[src/rtl/uart_rx_frame.sv]
// Parametrised UART receiver: 2-flop synchroniser, false-start rejection, optional parity,
// 1 or 2 stop bits, and a valid/ready holding register with overrun reporting.
module uart_rx_frame #(
    parameter int CLK_F     = 50_000_000,
    parameter int UART_BPS  = 115200,
    parameter int DATA_BITS = 8,
    parameter int PARITY    = 0,
    parameter int STOP_BITS = 1
) (
    input  logic                 clk,
    input  logic                 rst,
    input  logic                 uart_rxd,
    output logic [DATA_BITS-1:0] uart_data_out,
    output logic                 uart_valid,
    input  logic                 uart_ready,
    output logic                 parity_err,
    output logic                 frame_err,
    output logic                 overrun
);
    localparam int CLK_GOAL = CLK_F / UART_BPS;
    localparam int CNT_W    = (CLK_GOAL > 1) ? $clog2(CLK_GOAL) : 1;
    localparam logic [CNT_W-1:0] MID       = CNT_W'(CLK_GOAL / 2);
    localparam logic [CNT_W-1:0] LAST      = CNT_W'(CLK_GOAL - 1);
    localparam logic [3:0]       LAST_DATA = 4'(DATA_BITS - 1);
    localparam logic [3:0]       LAST_STOP = 4'(STOP_BITS - 1);

    generate
        if (CLK_GOAL < 4) begin : g_bad_goal
            $error("uart_rx_frame: CLK_F / UART_BPS must be >= 4");
        end
        if (DATA_BITS < 5 || DATA_BITS > 9) begin : g_bad_bits
            $error("uart_rx_frame: DATA_BITS must be 5..9");
        end
        if (PARITY < 0 || PARITY > 2) begin : g_bad_par
            $error("uart_rx_frame: PARITY must be 0, 1 or 2");
        end
        if (STOP_BITS != 1 && STOP_BITS != 2) begin : g_bad_stop
            $error("uart_rx_frame: STOP_BITS must be 1 or 2");
        end
    endgenerate

    typedef enum logic [2:0] {S_IDLE, S_START, S_DATA, S_PARITY, S_STOP} state_t;

    state_t               state_q;
    logic [1:0]           sync_q;
    logic                 prev_q;
    logic [CNT_W-1:0]     cnt_q;
    logic [3:0]           idx_q;
    logic [DATA_BITS-1:0] shift_q;
    logic                 par_q;
    logic                 ferr_q;

    logic rxd_s, start_edge_d, sample_d, bit_end_d, perr_d;

    assign rxd_s        = sync_q[1];
    assign start_edge_d = prev_q & ~rxd_s;
    assign sample_d     = (cnt_q == MID);
    assign bit_end_d    = (cnt_q == LAST);

    always_comb begin
        perr_d = 1'b0;
        if (PARITY == 1)
            perr_d = ~(^shift_q ^ par_q);
        else if (PARITY == 2)
            perr_d = ^shift_q ^ par_q;
    end

    always_ff @(posedge clk or posedge rst) begin
        if (rst) begin
            state_q       <= S_IDLE;
            sync_q        <= 2'b11;
            prev_q        <= 1'b1;
            cnt_q         <= '0;
            idx_q         <= '0;
            shift_q       <= '0;
            par_q         <= 1'b0;
            ferr_q        <= 1'b0;
            uart_data_out <= '0;
            uart_valid    <= 1'b0;
            parity_err    <= 1'b0;
            frame_err     <= 1'b0;
            overrun       <= 1'b0;
        end else begin
            sync_q  <= {sync_q[0], uart_rxd};
            prev_q  <= rxd_s;
            overrun <= 1'b0;
            cnt_q   <= (state_q == S_IDLE || bit_end_d) ? '0 : cnt_q + 1'b1;
            // Acceptance; a completing frame below overrides this with a fresh load.
            if (uart_valid && uart_ready)
                uart_valid <= 1'b0;

            case (state_q)
                S_IDLE: begin
                    if (start_edge_d) begin
                        state_q <= S_START;
                        idx_q   <= '0;
                        ferr_q  <= 1'b0;
                    end
                end
                S_START: begin
                    if (sample_d && rxd_s)
                        state_q <= S_IDLE;
                    else if (bit_end_d)
                        state_q <= S_DATA;
                end
                S_DATA: begin
                    // LSB arrives first, so after DATA_BITS right-shifts it sits at bit 0.
                    if (sample_d)
                        shift_q <= {rxd_s, shift_q[DATA_BITS-1:1]};
                    if (bit_end_d) begin
                        if (idx_q == LAST_DATA) begin
                            idx_q   <= '0;
                            state_q <= (PARITY != 0) ? S_PARITY : S_STOP;
                        end else begin
                            idx_q <= idx_q + 1'b1;
                        end
                    end
                end
                S_PARITY: begin
                    if (sample_d)
                        par_q <= rxd_s;
                    if (bit_end_d)
                        state_q <= S_STOP;
                end
                S_STOP: begin
                    if (sample_d && idx_q == LAST_STOP) begin
                        state_q <= S_IDLE;
                        if (!uart_valid || uart_ready) begin
                            uart_data_out <= shift_q;
                            parity_err    <= perr_d;
                            frame_err     <= ferr_q | ~rxd_s;
                            uart_valid    <= 1'b1;
                        end else begin
                            overrun <= 1'b1;
                        end
                    end else begin
                        if (sample_d && !rxd_s)
                            ferr_q <= 1'b1;
                        if (bit_end_d)
                            idx_q <= idx_q + 1'b1;
                    end
                end
                default: state_q <= S_IDLE;
            endcase
        end
    end
endmodule

[config.mk]
export PLATFORM = asap7
export DESIGN_NAME = uart_rx_frame
export DESIGN_NICKNAME = d
export VERILOG_FILES = /design/src/rtl/uart_rx_frame.sv
export SDC_FILE = /design/constraint.sdc
export NUM_CORES = 1
export LEC_CHECK = 0
export BUFFER_PORTS_ARGS = -buffer_cell BUFx2_ASAP7_75t_R
export CELL_PAD_IN_SITES_DETAIL_PLACEMENT = 2
export CELL_PAD_IN_SITES_GLOBAL_PLACEMENT = 2
export CORE_UTILIZATION = 41
export CORNER = WC
export CTS_CLUSTER_DIAMETER = 50
export DETAILED_ROUTE_END_ITERATION = 10
export PLACE_DENSITY = 0.86
export REMOVE_ABC_BUFFERS = 1
export SLEW_MARGIN = 10
export SYNTH_ARGS = -nofsm -noshare
export SYNTH_HDL_FRONTEND = slang
export SYNTH_SLANG_ARGS = --single-unit
[constraint.sdc]
# times in ps, capacitances in fF
create_clock -name clk -period 550 [get_ports clk]
set_input_delay 55 -clock clk [delete_from_list [all_inputs] [get_ports clk]]
set_output_delay 55 -clock clk [all_outputs]
set_load 0.5 [all_outputs]
---- After elaboration in Yosys (flattened, before gate mapping) ----
Cells that the tools add are included.
cells by class
  add/sub/neg operators ................... 2
  bitwise logic cells ..................... 3
  eq/ne operators ......................... 16
  multiplexer cells ....................... 26
  reductions and logical operators ........ 17
operators with widths
  kind                                                                   number
  3-bit 2-to-1 mux                                                       7
  4-bit 2-to-1 mux                                                       5
  2-bit != test, second input constant                                   8
  3-bit one-hot mux with 5 select lines                                  1
  4-bit one-hot mux with 3 select lines                                  1
  1-bit 2-to-1 mux                                                       10
  9-bit by 1-bit adder with 9-bit output, second input constant          1
  9-bit by 8-bit equality test with 1-bit output, second input constant  1
  9-bit equality test, second input constant                             1
  9-bit 2-to-1 mux                                                       1
  3-bit by 2-bit equality test with 1-bit output, second input constant  2
  6-bit AND reduction                                                    1
  5-bit AND reduction                                                    1
  4-bit by 1-bit adder with 4-bit output, second input constant          1
  4-bit by 3-bit equality test with 1-bit output, second input constant  1
  1-bit logical AND                                                      4
  4-bit logical NOT                                                      1
  4-bit AND reduction                                                    1
  3-bit by 1-bit equality test with 1-bit output, second input constant  1
  3-bit equality test, second input constant                             1
  3-bit logical NOT                                                      1
  3-bit != test, second input constant                                   1
  3-bit AND reduction                                                    1
  3-bit nonzero test                                                     1
  8 further kinds                                                        10
storage, ports and cells
  input bits .............................. 4
  word-level logic and storage cells ...... 75
  output and inout bits ................... 12
  bits in registers ....................... 39

---- Longest topological paths before layout ----
Gate-level depths: netlist of the first run.
  depth after elaboration ................. 5
  mapped depth ............................ 7
  depth with buffers taken out ............ 5

---- Least setup slack after synthesis of the first run ----
Ideal clock, no wire load.
  path kind ............................... register to register
  start ................................... register cnt_q[5]
  end ..................................... register frame_err
  data required time ...................... 516.0 ps
  path buffers ............................ 1
  library setup time ...................... 34.0 ps
  cell stages (with the launch flop) ...... 7
  period minus slack after synthesis ...... 409.1 ps
  arrival ................................. 375.1 ps
  path slack .............................. 140.9 ps
  path through ............................ DFFASRHQNx1 -> INVx2 -> OR5x1 -> NOR3x1 -> OA211x2 -> BUFx4f -> OA21x2
between the ends
  longest elaborated chain between the ends .. 3
RTL lines
  element                                         line  RTL
  from (decl)                                     47    logic [CNT_W-1:0] cnt_q;
  from (signal assigned)                          87    cnt_q <= (state_q == S_IDLE || bit_end_d) ? '0 : cnt_q + 1'b1;
  9-bit by 8-bit equality test with 1-bit output  57    assign sample_d = (cnt_q == MID);
  1-bit logical AND                               126   if (sample_d && idx_q == LAST_STOP) begin
  3-bit AND reduction (no source line)            -
  to (signal assigned)                            131   frame_err <= ferr_q | ~rxd_s;
  to (decl)                                       17    output logic frame_err,
No other way between the ends.
A chain may end at the register's enable or synchronous reset.

---- Worst setup path in the final report of the first run ----
Ends and elaborated chain as after synthesis.

==> results.tsv, run 1 <==
stage	metric	value	unit
outcome	outcome	complete, no violations	
cts	number of sinks driven by the clock tree	39	
timing	worst hold margin	13.78	ps
synth	cell accounting for the most synthesized area	DFFASRHQNx1_ASAP7_75t_R	
synth	area share of the largest cell type after synthesis	51.42	%
floorplanning	top-level port count	16	
synth	cell area after synthesis	28.75	um^2
timing	Rel. slew slack	34.52	%
timing	setup repair after global routing missed its margin	no	
floorplanning	Initial Utilization	42.68	%
timing	Final TNS setup	0	ps
synth	prevailing post-synth register cell	DFFASRHQNx1_ASAP7_75t_R	
grt	Overall Global Routing Usage	6.375	%
setup_path	longest individual stage delay on the worst path	120	ps
timing	pin slew with the least headroom to its limit	209.5	ps
synth	post-synthesis sequential area ratio	51.42	%
synth	mean post-synth cell area	0.1467	um^2
cts	clock tree from TritonCTS	done	
synth	number of storage elements in the synthesis netlist	39	
timing	Period minus WS final	444.2	ps
setup_path	required time of the critical path	603	ps
grt	largest net degree at the start of global routing	31	
floorplanning	Die Footprint	107.6	um^2
routing	Final ANT Viol Nets	0	
layout	Antenna diodes	0	
setup_path	cell breakdown of the critical path	INVx2 > OR5x1 > NOR3x1 > OA211x2 > OA21x2	
floorplanning	area of the core	67.36	um^2
layout	final net count	255	
synth	biggest area contributors in the synthesized netlist	DFFASRHQNx1_ASAP7_75t_R 51%, AOI21x1_ASAP7_75t_R 6.5%, AND2x2_ASAP7_75t_R 5.8%	
floorplanning	row count	30	
place	IO buf count	14	
layout	fraction of final layout cells with drive strength greater than 1	26.19	%
grt	GR Util M4	2.194	%
timing	number of endpoints with negative hold slack in the final report	0	
routing	routed length per placed instance	1.692	um
layout	post-synthesis to final-layout area growth	17.04	%
place	final HPWL from detailed placement	398.1	um
power_and_ir_drop	P per Cell Area	4425	mW/mm^2
power_and_ir_drop	Switching Share	34.07	%
cts	latest clock arrival within the worst-skew pair	79	ps
setup_path	Register-to-Register Path Depth	5	
synth	share of synthesized registers carrying an async set or reset	100.0	%
setup_path	worst path arrival time	497	ps
power_and_ir_drop	share of power burned in the clock network	26.5	%
power_and_ir_drop	internal power consumption	0.09784	mW
grt	number of global-route vias before repair	1833	
routing	Starting DRT DRC Count	28	
flow_run	number of maximum-capacitance constraint violations	0	
synth	Cells after Synth	196	
setup_path	Worst Path Max Fanout	9	
place	GP Congestion	0.5242	
floorplanning	die height	10.37	um
grt	Overflow after GRT	0	
synth	cell with the most instances after synthesis	DFFASRHQNx1_ASAP7_75t_R	
grt	GR Layer Usage M3	12.87	%
cts	number of buffers added by the clock tree synthesis step	5	
routing	number of remaining DRC errors	0	
routing	drt total wl	528	um
timing	Tcrit/Tclk final	80.77	%
power_and_ir_drop	Sequential Power Share	45.7	%
power_and_ir_drop	total net switching power	0.05074	mW
routing	Vias	1887	
floorplanning	horizontal extent of the die	10.37	um
hold_path	Hold WC Path Type	input pin to flip-flop	
synth	Synthesis Warnings	1	
cts	Post CTS Setup Buffer Count	0	
setup_path	critical setup path kind	flip-flop to flip-flop	
grt	M2 Resource Use GR	14.33	%
power_and_ir_drop	worst voltage drop across the vdd grid	1.385	mV
routing	number of search-and-repair iterations in the first detailed-routing pass	2	
grt	grt peak-use layer	M2	
setup_path	kind of start point of the critical path	flip-flop	
hold_path	cell depth of the worst hold path	3	
cts	maximum buffer depth of the clock tree	2	
cts	clk slew on worst S/H paths	54	ps
timing	final setup violation count	0	
layout	count of fill cells added during filler insertion	436	
synth	number of library cell types mapped by synthesis	33	
synth	top cells by instance count after synthesis	39 x DFFASRHQNx1_ASAP7_75t_R, 30 x INVx1_ASAP7_75t_R, 19 x AND2x2_ASAP7_75t_R, 16 x AOI21x1_ASAP7_75t_R, 12 x AND3x1_ASAP7_75t_R	
timing	max-slew violations	0	
timing	timing-limited maximum frequency	2.251	GHz
cts	Clock Tree Root	BUFx2_ASAP7_75t_R	
grt	first-pass GRT wire length	890	um
setup_path	crit end category	flip-flop	
setup_path	slowest stage cell, crit path	DFFASRHQNx1_ASAP7_75t_R	
power_and_ir_drop	part of the total power dissipated in combinational logic	27.9	%
cts	Clock H-tree levels	2	
cts	Gates resized, CTS repair	0	
power_and_ir_drop	Leak Pwr	341.8	nW
cts	CTS Hold Bufs	2	
timing	Layout Skew	7.759	ps
routing	routed via count divided by cell count	6.048	
## path summary, 6_finish.rpt
kind,from,end,slack [ps]
min reg2reg,sync_q[0]$_DFF_PP1_,sync_q[1]$_DFF_PP1_,68
min in group asynchronous,rst,shift_q[4]$_DFFE_PP0P_,16
max in group asynchronous,rst,cnt_q[7]$_DFF_PP0_,394
min,uart_ready,uart_valid$_DFF_PP0_,14
max reg2reg,cnt_q[5]$_DFF_PP0_,frame_err$_DFFE_PP0P_,106
max,cnt_q[5]$_DFF_PP0_,frame_err$_DFFE_PP0P_,106
## flip-flops by register name, summed over array words and instances, names as in the netlist
name           cells
frame_err          1
state_q            3
ferr_q             1
uart_valid         1
prev_q             1
sync_q             2
cnt_q              9
idx_q              4
uart_data_out      8
overrun            1
shift_q            8
## power by group through the flow
stage,clock (mW),sequential (mW),combinational [mW]
CTS,0.0404,0.0682,0.0417
global route,0.0420,0.0691,0.0439
detailed placement,0,0.0697,0.0414
floorplan,0,0.0678,0.0372
global placement,0,0.0695,0.0409
finish,0.0394,0.0680,0.0415
## kinds of logic after synthesis
| kind of cell | Yosys count | share of synthesized area [%] |
|---|---|---|
| compound gates | 37 | 14.91 |
| simple gates | 76 | 24.65 |
| xor+xnor | 3 | 1.724 |
| other cells | 2 | 0.3043 |
| buf+inv | 39 | 6.998 |
| flops | 39 | 51.42 |
## cell type report
class,instances,area (um^2),area share (%)
clock buffers,7,0.7436,2.210
clock inverters,1,0.07290,0.2166
inverters,32,1.443,4.289
multi-input cells,116,11.87,35.27
flip-flops and latches,39,14.78,43.93
well taps,60,1.750,5.199
tie cells,40,1.750,5.199
repair buffers,17,1.239,3.683
## metrics by stage
stage	setup slack [ps]	cells	total power [mW]	utilization, %	instance area, um^2
floorplan	141.3	227	0.1050	-	29.83
global placement	120.4	302	0.1104	48.53	32.69
detailed placement	115.0	302	0.1112	48.53	32.69
CTS	104.6	312	0.1503	49.96	33.65
global route	92.23	312	0.1550	49.96	33.65
finish	105.8	312	0.1489	49.96	33.65
## worst max-delay path: cells and delay by family, from the launching register on
| family | cells | cell delay [ps] |
|---|---|---|
| simple gates | 2 | 148 |
| buf+inv | 1 | 22 |
| flops | 1 | 120 |
| compound gates | 2 | 129 |
## cells in the final DEF, fill, tap and decap left out, types with 2 or more instances in the layout
| cell type | n |
|---|---|
| DFFASRHQNx1_ASAP7_75t_R | 39 |
| TIEHIx1_ASAP7_75t_R | 39 |
| INVx1_ASAP7_75t_R | 29 |
| BUFx2_ASAP7_75t_R | 22 |
| AND2x2_ASAP7_75t_R | 19 |
| AOI21x1_ASAP7_75t_R | 16 |
| AND3x1_ASAP7_75t_R | 12 |
| OR3x1_ASAP7_75t_R | 11 |
| NOR2x1_ASAP7_75t_R | 9 |
| AO21x1_ASAP7_75t_R | 8 |
| NAND2x1_ASAP7_75t_R | 7 |
| OA211x2_ASAP7_75t_R | 4 |
| OR2x2_ASAP7_75t_R | 4 |
| OA21x2_ASAP7_75t_R | 4 |
| OR4x1_ASAP7_75t_R | 3 |
| INVx2_ASAP7_75t_R | 3 |
| OR5x1_ASAP7_75t_R | 3 |
| AND4x1_ASAP7_75t_R | 2 |
| NOR3x1_ASAP7_75t_R | 2 |
| XOR2x2_ASAP7_75t_R | 2 |
## layer usage
| metal | share of wire (%) | wire length [um] |
|---|---|---|
| M2 | 41 | 215 |
| M3 | 51 | 268 |
| M4 | 6.3 | 33 |
| M5 | 1.9 | 10 |
| M6 | 0 | 0 |
| M7 | 0 | 0 |
Power figures use the tool's default switching activity.
==> run 2, diff against run 1 <==
--- a/config.mk
+++ b/config.mk
@@ -8,11 +8,11 @@
 export BUFFER_PORTS_ARGS = -buffer_cell BUFx2_ASAP7_75t_R
 export CELL_PAD_IN_SITES_DETAIL_PLACEMENT = 2
 export CELL_PAD_IN_SITES_GLOBAL_PLACEMENT = 2
-export CORE_UTILIZATION = 41
+export CORE_UTILIZATION = 37
 export CORNER = WC
 export CTS_CLUSTER_DIAMETER = 50
 export DETAILED_ROUTE_END_ITERATION = 10
-export PLACE_DENSITY = 0.86
+export PLACE_DENSITY = 0.83
 export REMOVE_ABC_BUFFERS = 1
 export SLEW_MARGIN = 10
 export SYNTH_ARGS = -nofsm -noshare
==> constraint.sdc (replaced) <==
# times in ps, capacitances in fF
create_clock -name clk -period 370 [get_ports clk]
set_input_delay 37 -clock clk [delete_from_list [all_inputs] [get_ports clk]]
set_output_delay 37 -clock clk [all_outputs]
set_load 0.5 [all_outputs]
==> results.tsv, run 2 (synthesis results as in run 1) <==
stage	metric	value	unit	change
outcome	outcome	finished with violations		was complete, no violations
outcome	violations in the final reports	setup timing		
setup_path	Register-to-Register Path Depth	5		unchanged
place	setup slack after placement	-37.70	ps	was 115.0 ps
timing	max-slew violations	0		unchanged
setup_path	kind of start point of the critical path	flip-flop		unchanged
layout	fraction of final layout cells with drive strength greater than 1	41.53	%	was 26.19%
timing	timing-limited maximum frequency	2.368	GHz	was 2.251 GHz
timing	Rel. slew slack	56.15	%	was 34.52%
place	placed cell count	349		was 302
routing	Starting DRT DRC Count	47		was 28
cts	maximum buffer depth of the clock tree	2		unchanged
floorplanning	die height	10.82	um	was 10.37 um
cts	Clock Tree Root	BUFx2_ASAP7_75t_R		unchanged
routing	Routed M3 length	388	um	was 268 um
routing	routed via count divided by cell count	5.782		was 6.048
layout	final net count	316		was 255
layout	register bank with the most flops	cnt_q		unchanged
timing	post-route setup slack	-52.33	ps	was 105.8 ps
setup_path	longest individual stage delay on the worst path	117	ps	was 120 ps
timing	pin slew with the least headroom to its limit	140.3	ps	was 209.5 ps
setup_path	critical setup path kind	flip-flop to flip-flop		unchanged
place	GP Congestion	0.5778		was 0.5242
layout	final standard cell area without fillers	39.18	um^2	was 33.65 um^2
grt	first-pass GRT wire length	1042	um	was 890 um
flow_run	number of maximum-capacitance constraint violations	0		unchanged
cts	clock tree from TritonCTS	done		unchanged
setup_path	instance count on the critical path	5		unchanged
timing	number of endpoints with negative hold slack in the final report	0		unchanged
floorplanning	Initial Utilization	38.04	%	was 42.68%
routing	routed length per placed instance	1.846	um	was 1.692 um
place	final HPWL from detailed placement	448.7	um	was 398.1 um
routing	Detail Route M4 WL	37	um	was 33 um
cts	clk slew on worst S/H paths	64	ps	was 54 ps
place	area post-placement	36.17	um^2	was 32.69 um^2
grt	number of global-route vias before repair	2178		was 1833
timing	final setup violation count	35		was 0
grt	Overflow after GRT	0		unchanged
hold_path	cell depth of the worst hold path	4		was 3
cts	latest clock arrival within the worst-skew pair	86	ps	was 79 ps
setup_path	crit end category	flip-flop		unchanged
layout	max reg flops	9		unchanged
routing	Final ANT Viol Nets	0		unchanged
setup_path	Worst Path Max Fanout	4		was 9
routing	number of remaining DRC errors	0		unchanged
timing	Period minus WS final	422.3	ps	was 444.2 ps
layout	non-filler instance count after layout	377		was 312
routing	drt total wl	696	um	was 528 um
layout	most common library cell in the layout ignoring fill and taps	BUFx2_ASAP7_75t_R		
layout	Antenna diodes	0		unchanged
power_and_ir_drop	Leak Pwr	472.7	nW	was 341.8 nW
layout	count of fill cells added during filler insertion	510		was 436
layout	post-synthesis to final-layout area growth	36.26	%	was 17.04%
setup_path	cell breakdown of the critical path	BUFx3 > OR5x2 > OA211x2 > NOR2x1 > AO32x1		was INVx2 > OR5x1 > NOR3x1 > OA211x2 > OA21x2
floorplanning	Die Footprint	117.0	um^2	was 107.6 um^2
setup_path	required time of the critical path	428	ps	was 603 ps
floorplanning	top-level port count	16		unchanged
hold_path	Hold WC Path Type	input pin to flip-flop		unchanged
setup_path	cell family contributing the most delay on the critical path	simple AND/OR/NAND/NOR gates		unchanged
layout	registers with the most flip-flops	cnt_q x9, shift_q x8, uart_data_out x8		unchanged
cts	number of sinks driven by the clock tree	39		unchanged
grt	largest net degree at the start of global routing	20		was 31
layout	most frequent cells in the layout	60 x BUFx2_ASAP7_75t_R, 39 x DFFASRHQNx1_ASAP7_75t_R, 39 x TIEHIx1_ASAP7_75t_R		was 39 x DFFASRHQNx1_ASAP7_75t_R, 39 x TIEHIx1_ASAP7_75t_R, 29 x INVx1_ASAP7_75t_R
routing	Vias	2180		was 1887
routing	number of search-and-repair iterations in the first detailed-routing pass	2		unchanged
timing	Layout Skew	10.43	ps	was 7.759 ps
timing	worst hold margin	4.794	ps	was 13.78 ps
floorplanning	row count	32		was 30
setup_path	worst path arrival time	480	ps	was 497 ps
setup_path	sum of buffers and inverters on the critical path	1		unchanged
cts	Clock H-tree levels	2		unchanged
timing	setup repair after global routing missed its margin	yes		was no
grt	Overall Global Routing Usage	7.288	%	was 6.375%
floorplanning	area of the core	75.58	um^2	was 67.36 um^2
power_and_ir_drop	worst voltage drop across the vdd grid	1.676	mV	was 1.385 mV
routing	M2 Routed Length	255	um	was 215 um
place	IO buf count	14		unchanged
cts	number of buffers added by the clock tree synthesis step	5		unchanged
floorplanning	horizontal extent of the die	10.82	um	was 10.37 um
timing	Tcrit/Tclk final	114.1	%	was 80.77%
power_and_ir_drop	P per Cell Area	6410	mW/mm^2	was 4425 mW/mm^2
setup_path	slowest stage cell, crit path	DFFASRHQNx1_ASAP7_75t_R		unchanged
[run 2: path summary, 6_finish.rpt]
check,endpoint,startpoint,slack (ps)
setup / recovery,state_q[2]$_DFFE_PP0P_,cnt_q[5]$_DFF_PP0_,-52
setup reg to reg,state_q[2]$_DFFE_PP0P_,cnt_q[5]$_DFF_PP0_,-52
max in group asynchronous,uart_valid$_DFF_PP0_,rst,209
hold reg to reg,sync_q[1]$_DFF_PP1_,sync_q[0]$_DFF_PP1_,68
hold / removal,overrun$_DFF_PP0_,uart_ready,5
min in group asynchronous,uart_data_out[5]$_DFFE_PP0P_,rst,21
[run 2: repair_timing]
item / CTS / global route
hold buffers: 6 / 0
endpoints found under the setup margin: 35 / 35
hold endpoints to repair: 20 / 0
pin swaps: 12 / 15
setup buffers: 9 / 4
resized for setup: 12 / 12
cloned: 1 / 0
[run 2: report_power, final]
part | switching [mW] | internal (mW)
Sequential | 0.00762 | 0.0846
Combinational | 0.0487 | 0.0576
Clock | 0.0370 | 0.0152
[run 2: cell type report]
| class | instances | area [um^2] | area share [%] |
|---|---|---|---|
| flip-flops and latches | 39 | 14.78 | 37.74 |
| multi-input cells | 117 | 12.51 | 31.93 |
| repair buffers | 77 | 6.167 | 15.74 |
| well taps | 64 | 1.866 | 4.764 |
| tie cells | 40 | 1.750 | 4.466 |
| inverters | 32 | 1.443 | 3.684 |
| clock buffers | 5 | 0.3645 | 0.9304 |
| clock inverters | 3 | 0.2916 | 0.7443 |
[run 2: metrics by stage]
step	total power, mW	TNS, ps	utilization [%]
2_1_floorplan	0.1559	-458.4	-
3_3_place_gp	0.1853	-742.1	47.86
3_5_place_dp	0.1872	-886.5	47.86
4_1_cts	0.2478	-956.6	50.83
5_1_grt	0.2617	-1430	51.83
6_report	0.2511	-1110	51.83
[run 2: per-layer routing]
| layer | GRT usage (%) | share of wire, % | up-vias |
|---|---|---|---|
| M1 | - | - | 840 |
| M2 | 15.06 | 37 | 1247 |
| M3 | 16.21 | 56 | 81 |
| M4 | 1.889 | 5.3 | 12 |
| M5 | 2.037 | 2.0 | 0 |
| M6 | 0 | 0 | 0 |
| M7 | 0 | 0 | - |
[run 2: tightest hold or removal path: stages]
cell,delay (ps)
BUFx2_ASAP7_75t_R,19
BUFx2_ASAP7_75t_R,25
NOR2x1_ASAP7_75t_R,17
AND3x1_ASAP7_75t_R,25
==> run 3, diff against run 2 <==
--- a/config.mk
+++ b/config.mk
@@ -8,11 +8,11 @@
 export BUFFER_PORTS_ARGS = -buffer_cell BUFx2_ASAP7_75t_R
 export CELL_PAD_IN_SITES_DETAIL_PLACEMENT = 2
 export CELL_PAD_IN_SITES_GLOBAL_PLACEMENT = 2
-export CORE_UTILIZATION = 37
+export CORE_UTILIZATION = 44
 export CORNER = WC
 export CTS_CLUSTER_DIAMETER = 50
 export DETAILED_ROUTE_END_ITERATION = 10
-export PLACE_DENSITY = 0.83
+export PLACE_DENSITY = 0.91
 export REMOVE_ABC_BUFFERS = 1
 export SLEW_MARGIN = 10
 export SYNTH_ARGS = -nofsm -noshare
==> constraint.sdc (replaced) <==
# times in ps, capacitances in fF
create_clock -name clk -period 500 [get_ports clk]
set_input_delay 50 -clock clk [delete_from_list [all_inputs] [get_ports clk]]
set_output_delay 50 -clock clk [all_outputs]
set_load 0.5 [all_outputs]
==> results.tsv, run 3 (synthesis results as in run 1) <==
stage	metric	value	unit	change
outcome	outcome	complete, no violations		was finished with violations
cts	number of sinks driven by the clock tree	39		unchanged
routing	Starting DRT DRC Count	39		was 47
grt	Overall Global Routing Usage	6.996	%	was 7.288%
power_and_ir_drop	P per Cell Area	4615	mW/mm^2	was 6410 mW/mm^2
cts	latest clock arrival within the worst-skew pair	81	ps	was 86 ps
layout	non-filler instance count after layout	312		was 377
layout	fraction of final layout cells with drive strength greater than 1	26.77	%	was 41.53%
timing	setup repair after global routing missed its margin	no		was yes
floorplanning	die height	10.08	um	was 10.82 um
cts	number of buffers added by the clock tree synthesis step	5		unchanged
routing	Vias	1900		was 2180
grt	Overflow after GRT	0		unchanged
routing	Final ANT Viol Nets	0		unchanged
timing	final setup violation count	0		was 35
cts	clk slew on worst S/H paths	53	ps	was 64 ps
floorplanning	horizontal extent of the die	10.08	um	was 10.82 um
layout	count of fill cells added during filler insertion	434		was 510
place	IO buf count	14		unchanged
routing	routed length per placed instance	1.708	um	was 1.846 um
setup_path	endpoint of the most critical register-to-register path	frame_err$_DFFE_PP0P_		was state_q[2]$_DFFE_PP0P_
cts	Post CTS Setup Buffer Count	0		was 9
layout	post-synthesis to final-layout area growth	16.53	%	was 36.26%
routing	drt total wl	533	um	was 696 um
layout	core utilization of the finished layout	53.18	%	was 51.83%
layout	max reg flops	9		unchanged
setup_path	minimum setup slack among reg-to-reg paths	61	ps	was -52 ps
cts	Clock H-tree levels	2		unchanged
timing	timing-limited maximum frequency	2.276	GHz	was 2.368 GHz
timing	worst hold margin	6.314	ps	was 4.794 ps
timing	pin slew with the least headroom to its limit	187.0	ps	was 140.3 ps
floorplanning	Die Footprint	101.7	um^2	was 117.0 um^2
layout	final standard cell area without fillers	33.50	um^2	was 39.18 um^2
setup_path	Register-to-Register Path Depth	5		unchanged
timing	Layout Skew	8.918	ps	was 10.43 ps
grt	number of global-route vias before repair	1892		was 2178
routing	number of search-and-repair iterations in the first detailed-routing pass	2		unchanged
setup_path	kind of start point of the critical path	flip-flop		unchanged
setup_path	Worst Path Max Fanout	9		was 4
timing	Rel. slew slack	41.56	%	was 56.15%
place	placed cell count	303		was 349
layout	register bank with the most flops	cnt_q		unchanged
cts	clock tree from TritonCTS	done		unchanged
place	final HPWL from detailed placement	414.8	um	was 448.7 um
setup_path	required time of the critical path	555	ps	was 428 ps
timing	Final TNS setup	0	ps	was -1110 ps
setup_path	capture point of the critical path	frame_err$_DFFE_PP0P_		was state_q[2]$_DFFE_PP0P_
flow_run	number of maximum-capacitance constraint violations	0		unchanged
setup_path	worst path arrival time	495	ps	was 480 ps
layout	registers with the most flip-flops	cnt_q x9, shift_q x8, uart_data_out x8		unchanged
setup_path	crit end category	flip-flop		unchanged
floorplanning	area of the core	63.00	um^2	was 75.58 um^2
routing	number of remaining DRC errors	0		unchanged
timing	Tcrit/Tclk final	87.89	%	was 114.1%
routing	routed via count divided by cell count	6.090		was 5.782
setup_path	critical setup path kind	flip-flop to flip-flop		unchanged
timing	number of endpoints with negative hold slack in the final report	0		unchanged
place	GP Congestion	0.5329		was 0.5778
power_and_ir_drop	Leak Pwr	339.4	nW	was 472.7 nW
power_and_ir_drop	worst voltage drop across the vdd grid	1.202	mV	was 1.676 mV
layout	final net count	258		was 316
place	area post-placement	32.85	um^2	was 36.17 um^2
cts	maximum buffer depth of the clock tree	2		unchanged
hold_path	Hold WC Path Type	input pin to async pin		was input pin to flip-flop
setup_path	CP startpoint	cnt_q[5]$_DFF_PP0_		unchanged
layout	Antenna diodes	0		unchanged
grt	largest net degree at the start of global routing	28		was 20
floorplanning	top-level port count	16		unchanged
cts	Clock Tree Root	BUFx2_ASAP7_75t_R		unchanged
grt	first-pass GRT wire length	896	um	was 1042 um
floorplanning	row count	29		was 32
layout	most frequent cells in the layout	39 x DFFASRHQNx1_ASAP7_75t_R, 39 x TIEHIx1_ASAP7_75t_R, 29 x INVx1_ASAP7_75t_R		was 60 x BUFx2_ASAP7_75t_R, 39 x DFFASRHQNx1_ASAP7_75t_R, 39 x TIEHIx1_ASAP7_75t_R
timing	Period minus WS final	439.4	ps	was 422.3 ps
timing	max-slew violations	0		unchanged
setup_path	reg2reg start	cnt_q[5]$_DFF_PP0_		unchanged
floorplanning	Initial Utilization	45.64	%	was 38.04%
run 3: metrics by stage:
step	worst slack (ps)	total power, mW
floorplan	91.34	0.1155
global route	41.08	0.1610
global placement	76.06	0.1221
CTS	58.26	0.1552
detailed placement	67.76	0.1231
finish	60.57	0.1546
run 3: what timing repair did:
action	4_1_cts	5_1_grt
endpoints found under the hold margin	1	0
hold buffers	2	0
gates resized for setup	0	0
run 3: per-layer routing:
metal / track usage, % / routed length (um) / up-vias
M3: 14.92 / 275 / 70
M5: 2.240 / 13 / 0
M2: 14.75 / 210 / 1099
M6: 0 / 0 / 0
M7: 0 / 0 / -
M4: 2.149 / 34 / 13
M1: - / - / 718
run 3: power breakdown:
part	total, mW	internal, mW	switching, mW
combinational	0.0481	0.0250	0.0228
sequential	0.0737	0.0626	0.0110
clock	0.0329	0.0102	0.0227
run 3: layout make-up:
class / count / area, um^2 / area share, %
Clock inverter: 1 / 0.07290 / 0.2176
Tie cell: 40 / 1.750 / 5.222
Timing Repair Buffer: 20 / 1.458 / 4.352
Tap cell: 58 / 1.691 / 5.048
Clock buffer: 6 / 0.4374 / 1.305
Sequential cell: 39 / 14.78 / 44.13
Inverter: 32 / 1.443 / 4.308
Multi-Input combinational cell: 116 / 11.87 / 35.42
run 3: worst min-delay path by stage:
stage / cells after the start / end / start / slack [ps]
after detailed placement: 1 / sync_q[0]$_DFF_PP1_ / uart_rxd / 57
after global routing: 3 / uart_valid$_DFF_PP0_ / uart_ready / 3
after global placement: 1 / sync_q[0]$_DFF_PP1_ / uart_rxd / 57
after floorplan: 0 / sync_q[0]$_DFF_PP1_ / uart_rxd / 31
after CTS: 2 / uart_data_out[5]$_DFFE_PP0P_ / rst / 5
final: 2 / uart_data_out[5]$_DFFE_PP0P_ / rst / 6
run 3: critical path, stage by stage (launching register included):
cell,delay (ps)
DFFASRHQNx1_ASAP7_75t_R,122
INVx2_ASAP7_75t_R,22
OR5x1_ASAP7_75t_R,99
NOR3x1_ASAP7_75t_R,44
OA211x2_ASAP7_75t_R,81
OA21x2_ASAP7_75t_R,46
